===== src/rtl/base_shift_pipe.sv =====
// Pipelined multi-mode barrel shifter (lsr/asr/ror/lsl) with valid/ready flow control.
// Port vectors are MSB-at-index-0; internally everything is handled by value.
module base_shift_pipe #(
    parameter int width  = 1,
    parameter int swidth = (width == 1) ? 1 : $clog2(width),
    parameter int stages = 1,
    parameter int twidth = 1
) (
    input  logic              clk,
    input  logic              reset,
    input  logic              i_v,
    output logic              i_r,
    input  logic [0:1]        i_mode,
    input  logic [0:swidth-1] i_samt,
    input  logic [0:width-1]  i_d,
    input  logic [0:twidth-1] i_tag,
    output logic              o_v,
    input  logic              o_r,
    output logic [0:width-1]  o_d,
    output logic [0:twidth-1] o_tag
);

    localparam logic [1:0] mode_lsr = 2'b00;
    localparam logic [1:0] mode_asr = 2'b01;
    localparam logic [1:0] mode_ror = 2'b10;
    localparam int base_n = swidth / stages;
    localparam int rem_n  = swidth % stages;

    logic [stages-1:0] v;
    logic [stages-1:0] v_in;
    logic [stages:0]   rdy;

    // One binary sub-shift by a positions; a is always a power of two below width
    // (or 1 when width==1), so rotation only needs a mod width.
    function automatic logic [width-1:0] sub_shift(input logic [width-1:0] x,
                                                   input logic [1:0] m,
                                                   input logic sg,
                                                   input int a);
        logic [2*width-1:0] dbl;
        logic [width-1:0]   fill;
        int                 ar;
        ar   = a % width;
        dbl  = {x, x} >> ar;
        fill = ~({width{1'b1}} >> a);
        case (m)
            mode_lsr: sub_shift = x >> a;
            mode_asr: sub_shift = (x >> a) | (fill & {width{sg}});
            mode_ror: sub_shift = dbl[width-1:0];
            default:  sub_shift = x << a;
        endcase
    endfunction

    always_comb begin
        rdy = '0;
        rdy[stages] = o_r;
        for (int k = stages - 1; k >= 0; k--) begin
            rdy[k] = ~v[k] | rdy[k+1];
        end
    end

    always_comb begin
        v_in    = '0;
        v_in[0] = i_v;
        for (int k = 1; k < stages; k++) begin
            v_in[k] = v[k-1];
        end
    end

    always_ff @(posedge clk) begin
        if (reset) begin
            v <= '0;
        end else begin
            for (int k = 0; k < stages; k++) begin
                if (rdy[k]) v[k] <= v_in[k];
            end
        end
    end

    for (genvar k = 0; k < stages; k++) begin : g_stage
        // Earlier stages take one extra sub-shift when swidth does not divide evenly.
        localparam int n_k = base_n + ((k < rem_n) ? 1 : 0);
        localparam int j0  = k * base_n + ((k < rem_n) ? k : rem_n);

        logic [width-1:0]  d_in, x, d_q;
        logic [1:0]        m_in, m_q;
        logic [swidth-1:0] s_in, s_q;
        logic              sg_in, sg_q;
        logic [twidth-1:0] t_in, t_q;

        if (k == 0) begin : g_src
            assign d_in  = i_d;
            assign m_in  = i_mode;
            assign s_in  = i_samt;
            assign sg_in = i_d[0];
            assign t_in  = i_tag;
        end else begin : g_src
            assign d_in  = g_stage[k-1].d_q;
            assign m_in  = g_stage[k-1].m_q;
            assign s_in  = g_stage[k-1].s_q;
            assign sg_in = g_stage[k-1].sg_q;
            assign t_in  = g_stage[k-1].t_q;
        end

        always_comb begin
            x = d_in;
            for (int j = j0; j < j0 + n_k; j++) begin
                if (s_in[j]) x = sub_shift(x, m_in, sg_in, 1 << j);
            end
        end

        always_ff @(posedge clk) begin
            if (rdy[k]) begin
                d_q  <= x;
                m_q  <= m_in;
                s_q  <= s_in;
                sg_q <= sg_in;
                t_q  <= t_in;
            end
        end
    end

    assign i_r   = rdy[0];
    assign o_v   = v[stages-1];
    assign o_d   = g_stage[stages-1].d_q;
    assign o_tag = g_stage[stages-1].t_q;

endmodule


===== config.mk =====
export PLATFORM = asap7
export DESIGN_NAME = base_shift_pipe
export DESIGN_NICKNAME = d
export VERILOG_FILES = /design/src/rtl/base_shift_pipe.sv
export SDC_FILE = /design/constraint.sdc
export NUM_CORES = 1
export LEC_CHECK = 0
export ABC_AREA = 1
export BUFFER_PORTS_ARGS = -buffer_cell BUFx2_ASAP7_75t_R
export CORE_AREA = 1 1 5.1 5.3
export CORNER = TC
export DETAILED_ROUTE_END_ITERATION = 7
export DIE_AREA = 0 0 6.1 6.3
export PLACE_DENSITY = 0.42
export SETUP_SLACK_MARGIN = 15.0
export SLEW_MARGIN = 20
export SYNTH_ARGS = -nofsm -noshare
export SYNTH_HDL_FRONTEND = slang
export SYNTH_SLANG_ARGS = --single-unit

===== constraint.sdc =====
# times in ps, capacitances in fF
create_clock -name clk -period 243 [get_ports clk]
set_input_delay 60.75 -clock clk [delete_from_list [all_inputs] [get_ports clk]]
set_output_delay 60.75 -clock clk [all_outputs]
set_load 3 [all_outputs]

# After elaboration in Yosys (flattened, before gate mapping)
# Index checks and enable logic that the tools add are counted.
[classes]
n_eq_ne = 2
n_mux = 2
n_bitwise = 2
n_reduce_logical = 1
[ops]
columns = ["op", "count"]
rows = [
  ["$eq 2x1->1 const B", 1],
  ["$eq 2x2->1 const B", 1],
  ["$mux 1", 2],
  ["$reduce_or 2->1", 1],
  ["$not 1->1", 1],
  ["$or 1x1->1", 1],
]
[totals]
register_bits = 3
inputBits = 9
output_inout_bits = 4
wordCells = 10

# Logic depth before layout (Yosys ltp)
# Gate-level depths: netlist of the first run.
[depth]
depth_word = 4
depth_mapped = 4
ltp_nobuf = 4

# Worst setup path before layout of the first run
# No wires, ideal clock.
[synth_path]
path_kind = "reg2out"
from = "reg v (netlist: o_v)"
to = "out i_r"
t_arrival_ps = 113.3
required_ps = 182.2
slack_ps = 68.9
path_stages_with_launch = 3
path_buffers = 0
cell_sequence = "DFFHQNx1 > NOR2x2 > INVx1"
[synth_via]
elab_chain_cells = 2
[synth_rtl]
columns = ["item", "line", "source"]
rows = [
  ["start, declared", "29", "logic [stages-1:0] v;"],
  ["start signal, assigned by index", "74", "if (rdy[k]) v[k] <= v_in[k];"],
  ["$not 1->1", "57", "rdy[k] = ~v[k] | rdy[k+1];"],
  ["$or 1x1->1", "57", ""],
  ["end, declared", "12", "output logic i_r,"],
]
# No other way between the ends.

# Worst setup path in the final report of the first run
# Ends and elaborated chain as after synthesis.

==> reports/results.tsv, run 1 <==
metric	value	unit
netSwitchingPower	0.0140	mW
cts_resized	0	
powerDensity	11500	mW/mm²
finalHoldViolations	0	
relSlewSlack	89.1	%
start_util	14.5	%
post-place-ws	49.0	ps
synthesis.nets	30	
synth_comb_area_leader	simple AND/OR/NAND/NOR gates	
ctsHoldBuffers	0	
switching_share	27.0	%
yosys.area.top_type	DFFHQNx1	
nFillCells	97	
clock_latency	34	ps
rows	15	
ys_async_sr_fraction	0	%
synth_flop_cell	DFFHQNx1	
cts_tree	built	
synth_warnings	1	
viasPerCell	2.93	
cts_buffers	3	
dp_cells	63	
drv_cap	0	
share_comb_of_total_power	21.6	%
port_buffers	12	
synth_compound_area_share	23.3	%
avgSynthCellArea	0.113	µm²
skew	0.582	ps
synth_common_cells	7 x INVx1, 3 x DFFHQNx1, 2 x NAND2x1, 2 x OA21x2, 2 x OAI21x1	
gr-total-overflow	0	
holdWs	48.8	ps
drt_first_pass_iters	2	
synthTopCellsByArea	DFFHQNx1 37%, INVx1 13%, OAI21x1 9.8%	
setup.worst_path.class	reg2out	
yosys.area_share.simple	23.3	%
cts_max_path_buffers	2	
wl	49	µm
die_width	6.10	µm
place_hpwl	42.8	µm
syn_to_final_growth	89.5	%
rsz0062_at_grt	no	
ant_nets	0	
grt_pass1_wl	79	µm
dieArea	38.4	µm²
vias	199	
final_nets	48	
synth.most_common_cell	INVx1	
drive_above_1_share	60.5	%
status	finished clean	
wl_m2	18	µm
synthCells	21	
worstPathMaxFanout	5	
clockPowerShare	46.2	%
design_area	4.51	µm²
worstPathArrival	152	ps
wl_m3	12	µm
die_y	6.30	µm
crit_path_end_kind	output pin	
yosys.area.top_type_share	36.8	%
cts.sinks	3	
fin_crit_sh	87.7	%
vdd_ir_drop_max	1.56	mV
cts_setup_buffers	0	
slew_viol_final	0	
leakagePower	3.13	nW
wire_per_inst	0.721	µm
grt_max_degree	6	
grt_pass1_vias	220	
drt_iter0_drc	1	
netlist_area	2.38	µm²
hold_class	in2reg	
gp_congestion	0.486	
tns	0	ps
fmax	4690	MHz
cp-start-kind	flop	
h-tree-depth	1	
p_int	0.0377	mW
tightestPinTransition	34.9	ps
cts_root_buffer	BUFx2	
synth-seq-cells	3	
final_cells	68	
clkTransAtPathRegs	9	ps
drc	0	
io_pins	13	
pwr-share-seq	32.1	%
fin_crit	213	ps
synth_cell_type_count	10	
core_region_area	16.4	µm²
synthAdderAreaFrac	0	%
ys_seq_area_share	36.8	%
place_area	4.13	µm²
synth-xor-area-share	0	%
diodes	0	
track_usage	1.85	%
wl_m4	15	µm
cp.required	182	ps
fin_ws	29.9	ps
setup_viol	0	
==> area by class of cell <==
class	count	area (µm²)	area share [%]
Multi-Input combinational cell	10	1.11	24.6
Timing Repair Buffer	13	0.962	21.4
Sequential cell	3	0.875	19.4
Tap cell	30	0.875	19.4
Inverter	8	0.394	8.74
Clock buffer	4	0.292	6.47
==> cell families (layout without fill, tap and decap cells) <==
kind of cell    count (synthesis)  count (layout)
buf+inv                         8              25
compound gates                  5               5
simple gates                    5               5
flops                           3               3
==> worst max-delay path, cell delays in order (launching register included) <==
cell and delay, ps:
DFFHQNx1 59, NOR2x2 23, INVx1 12, BUFx2 24
==> flip-flops by register name, summed over array words and instances, names as in the netlist <==
signal	cells
o_v	1
o_tag	1
o_d	1
==> per-stage QoR <==
stage          power [mW]  util (%)
3_3_place_gp       0.0278      25.2
3_5_place_dp       0.0278      25.2
5_1_grt            0.0536      27.5
4_1_cts            0.0519      26.9
6_report           0.0517      27.5
2_1_floorplan      0.0233         -
==> cell usage in the layout (no fill, tap or decap) <==
master and n:
AND2x2 1, AOI21x1 1, BUFx2 16, BUFx3 1, DFFHQNx1 3, INVx1 7
INVx4 1, NAND2x1 2, NAND2x2 1, NOR2x2 1, OA21x2 2, OAI21x1 2
==> metal layers <==
metal | track usage (%) | vias up | share of wire (%)
M1 | - | 93 | -
M2 | 3.17 | 85 | 37
M3 | 2.03 | 16 | 24
M4 | 2.87 | 5 | 31
M5 | 1.63 | 0 | 4.1
M6 | 0 | 0 | 0
M7 | 0 | - | 0
==> final timing paths <==
| check | from | to | slack, ps | cells past startpoint |
|---|---|---|---|---|
| worst max register to register | o_v | o_d | 97 | 5 |
| worst min register to register | o_tag | o_tag | 66 | 2 |
| worst max-delay path | o_v | i_r | 30 | 3 |
| worst min-delay path | reset | o_v | 49 | 3 |
==> power by group through the flow <==
stage	logic [mW]	registers, mW	clock network, mW
2_1_floorplan	0.00618	0.0171	0
3_3_place_gp	0.0107	0.0171	0
3_5_place_dp	0.0107	0.0171	0
4_1_cts	0.0107	0.0168	0.0243
5_1_grt	0.0118	0.0167	0.0252
6_report	0.0112	0.0166	0.0239
No activity file was read; power rests on OpenSTA's default activity.
==> run 2, diff against run 1 <==
--- a/config.mk
+++ b/config.mk
@@ -11,7 +11,9 @@
 export CORNER = TC
 export DETAILED_ROUTE_END_ITERATION = 7
 export DIE_AREA = 0 0 6.1 6.3
+export GPL_TIMING_DRIVEN = 0
 export PLACE_DENSITY = 0.42
+export RECOVER_POWER = 50
 export SETUP_SLACK_MARGIN = 15.0
 export SLEW_MARGIN = 20
 export SYNTH_ARGS = -nofsm -noshare
==> run 2 against run 1 <==
  * Setup slack worse by 2.2 ps
  * Power shrank 1.5%
  * Via count is 3.5% lower
  * Register-to-register slack improved by 4 ps
  * Wire length fell by 6.1%
  * Sequential share of layout area grew 0.32 points
  * Critical path depth unchanged
  * Maximum frequency decreased by 1.0%
  * Combinational power is essentially flat
  * Global-route usage about the same
  * Sequential power about the same
  * Critical path type unchanged
  * Critical endpoint unchanged
  * Highest routed layer unchanged
==> reports/results.tsv, run 2 (synthesis gave the netlist of run 1 again) <==
metric	value	unit	change
cts.sinks	3		unchanged
h-tree-depth	1		unchanged
drive_above_1_share	57.9	%	-2.6 points
die_y	6.30	µm	unchanged
powerDensity	11500	mW/mm²	+0.17%
ctsHoldBuffers	0		unchanged
vdd_ir_drop_max	1.81	mV	+16%
fmax	4640	MHz	-1.0%
worstPathArrival	155	ps	+2 ps
skew	0.850	ps	+0.269 ps
leakagePower	3.03	nW	-3.0%
dp_cells	63		unchanged
clkTransAtPathRegs	9	ps	about the same
status	finished clean		
die_width	6.10	µm	unchanged
final_cell_mix	17 x BUFx2, 7 x INVx1, 3 x DFFHQNx1		
holdWs	48.8	ps	+0.0192 ps
wire_per_inst	0.676	µm	-6.1%
wl_m3	11	µm	-8.3%
setup.worst_path.class	reg2out		
final_core_util	27.0	%	-0.44 points
diodes	0		unchanged
worstPathMaxFanout	5		unchanged
final_nets	48		unchanged
tightestPinTransition	42.4	ps	+7.46 ps
wl_m4	12	µm	-20%
crit_path_end_kind	output pin		
cpPeakStageDelay	54	ps	-5 ps
crit_chain	NOR2x1, INVx1, BUFx2		
setup_viol	0		unchanged
grt_pass1_vias	215		-2.3%
fin_ws	27.7	ps	-2.22 ps
post-place-ws	49.1	ps	+0.0695 ps
port_buffers	12		unchanged
cts_root_buffer	BUFx2		
rows	15		unchanged
vias	192		-3.5%
grt.busiest_layer	M2		
m2_usage	3.89	%	+0.72 points
slew_viol_final	0		unchanged
ant_nets	0		unchanged
grt_pass1_wl	78	µm	-1.3%
grt_max_degree	6		unchanged
gr-usage-m3	1.87	%	-0.16 points
crit_family	flip-flops		
critPathSlowestCell	DFFHQNx1		
cts_resized	0		unchanged
drv_cap	0		unchanged
io_pins	13		unchanged
start_util	14.5	%	unchanged
fin_crit_sh	88.6	%	+0.91 points
track_usage	1.87	%	+0.020 points
syn_to_final_growth	86.5	%	
final_cells	68		unchanged
drc	0		unchanged
wl_m2	21	µm	+17%
relSlewSlack	86.8	%	-2.3 points
drt_first_pass_iters	1		-1
cp-start-kind	flop		
hold_class	in2reg		
tns	0	ps	unchanged
cts_buffers	3		unchanged
wl	46	µm	-6.1%
gr-total-overflow	0		unchanged
dieArea	38.4	µm²	unchanged
cp.required	182	ps	about the same
clock_latency	33	ps	about the same
gp_congestion	0.491		+1.1%
cts_max_path_buffers	2		unchanged
place_hpwl	42.3	µm	-1.2%
core_region_area	16.4	µm²	unchanged
final_common_cell	BUFx2		
path_buf_inv	2		unchanged
rsz0062_at_grt	no		
drt_iter0_drc	0		-1
grtUsagem4	2.75	%	-0.11 points
cts_tree	built		
finalHoldViolations	0		unchanged
fin_crit	215	ps	+2.22 ps
viasPerCell	2.82		-3.5%
==> run 2: cell count changes in the layout (fill, tap and decap cells not counted) <==
cell,before,now
NOR2x1,0,1
NOR2x2,1,0
BUFx2,16,17
BUFx3,1,0
==> run 2: final cells by class <==
cell class	instances	area (µm²)
clock buffers	4	0.292
inverters	8	0.394
flip-flops and latches	3	0.875
fillers	88	12.0
multi-input cells	10	1.05
well taps	30	0.875
repair buffers	13	0.948
==> run 2: path summary, 6_finish.rpt <==
kind                            startpoint     to  slack [ps]  cells after the start
worst max-delay path                   o_v    i_r          28                      3
worst min-delay path                 reset    o_v          49                      3
worst min register to register       o_tag  o_tag          67                      2
worst max register to register         o_v    o_d         102                      5
==> run 2: where the power goes <==
group,internal [mW],switching (mW)
clock,0.0164,0.00722
combinational,0.00525,0.00561
sequential,0.0159,0.000613
total,0.0375,0.0134
==> run 2: repair_timing <==
item,in CTS,in global routing
hold endpoints to repair,0,0
setup endpoints to repair,1,0
setup buffers,1,0
==> run 2: worst min-delay path, stage by stage <==
cell and delay [ps]:
BUFx2 13, INVx1 6, OA21x2 15
==> run 2: metal layers <==
layer  vias to the layer above  share of wire (%)
M7                           -                  0
M6                           0                  0
M5                           0                2.2
M4                           2                 26
M3                          15                 24
M2                          82                 46
M1                          93                  -
==> run 2: stage by stage <==
stage	instance area, µm²	power, mW
4_1_cts	4.51	0.0520
2_1_floorplan	2.38	0.0233
3_5_place_dp	4.13	0.0278
3_3_place_gp	4.13	0.0278
5_1_grt	4.43	0.0528
6_report	4.43	0.0510
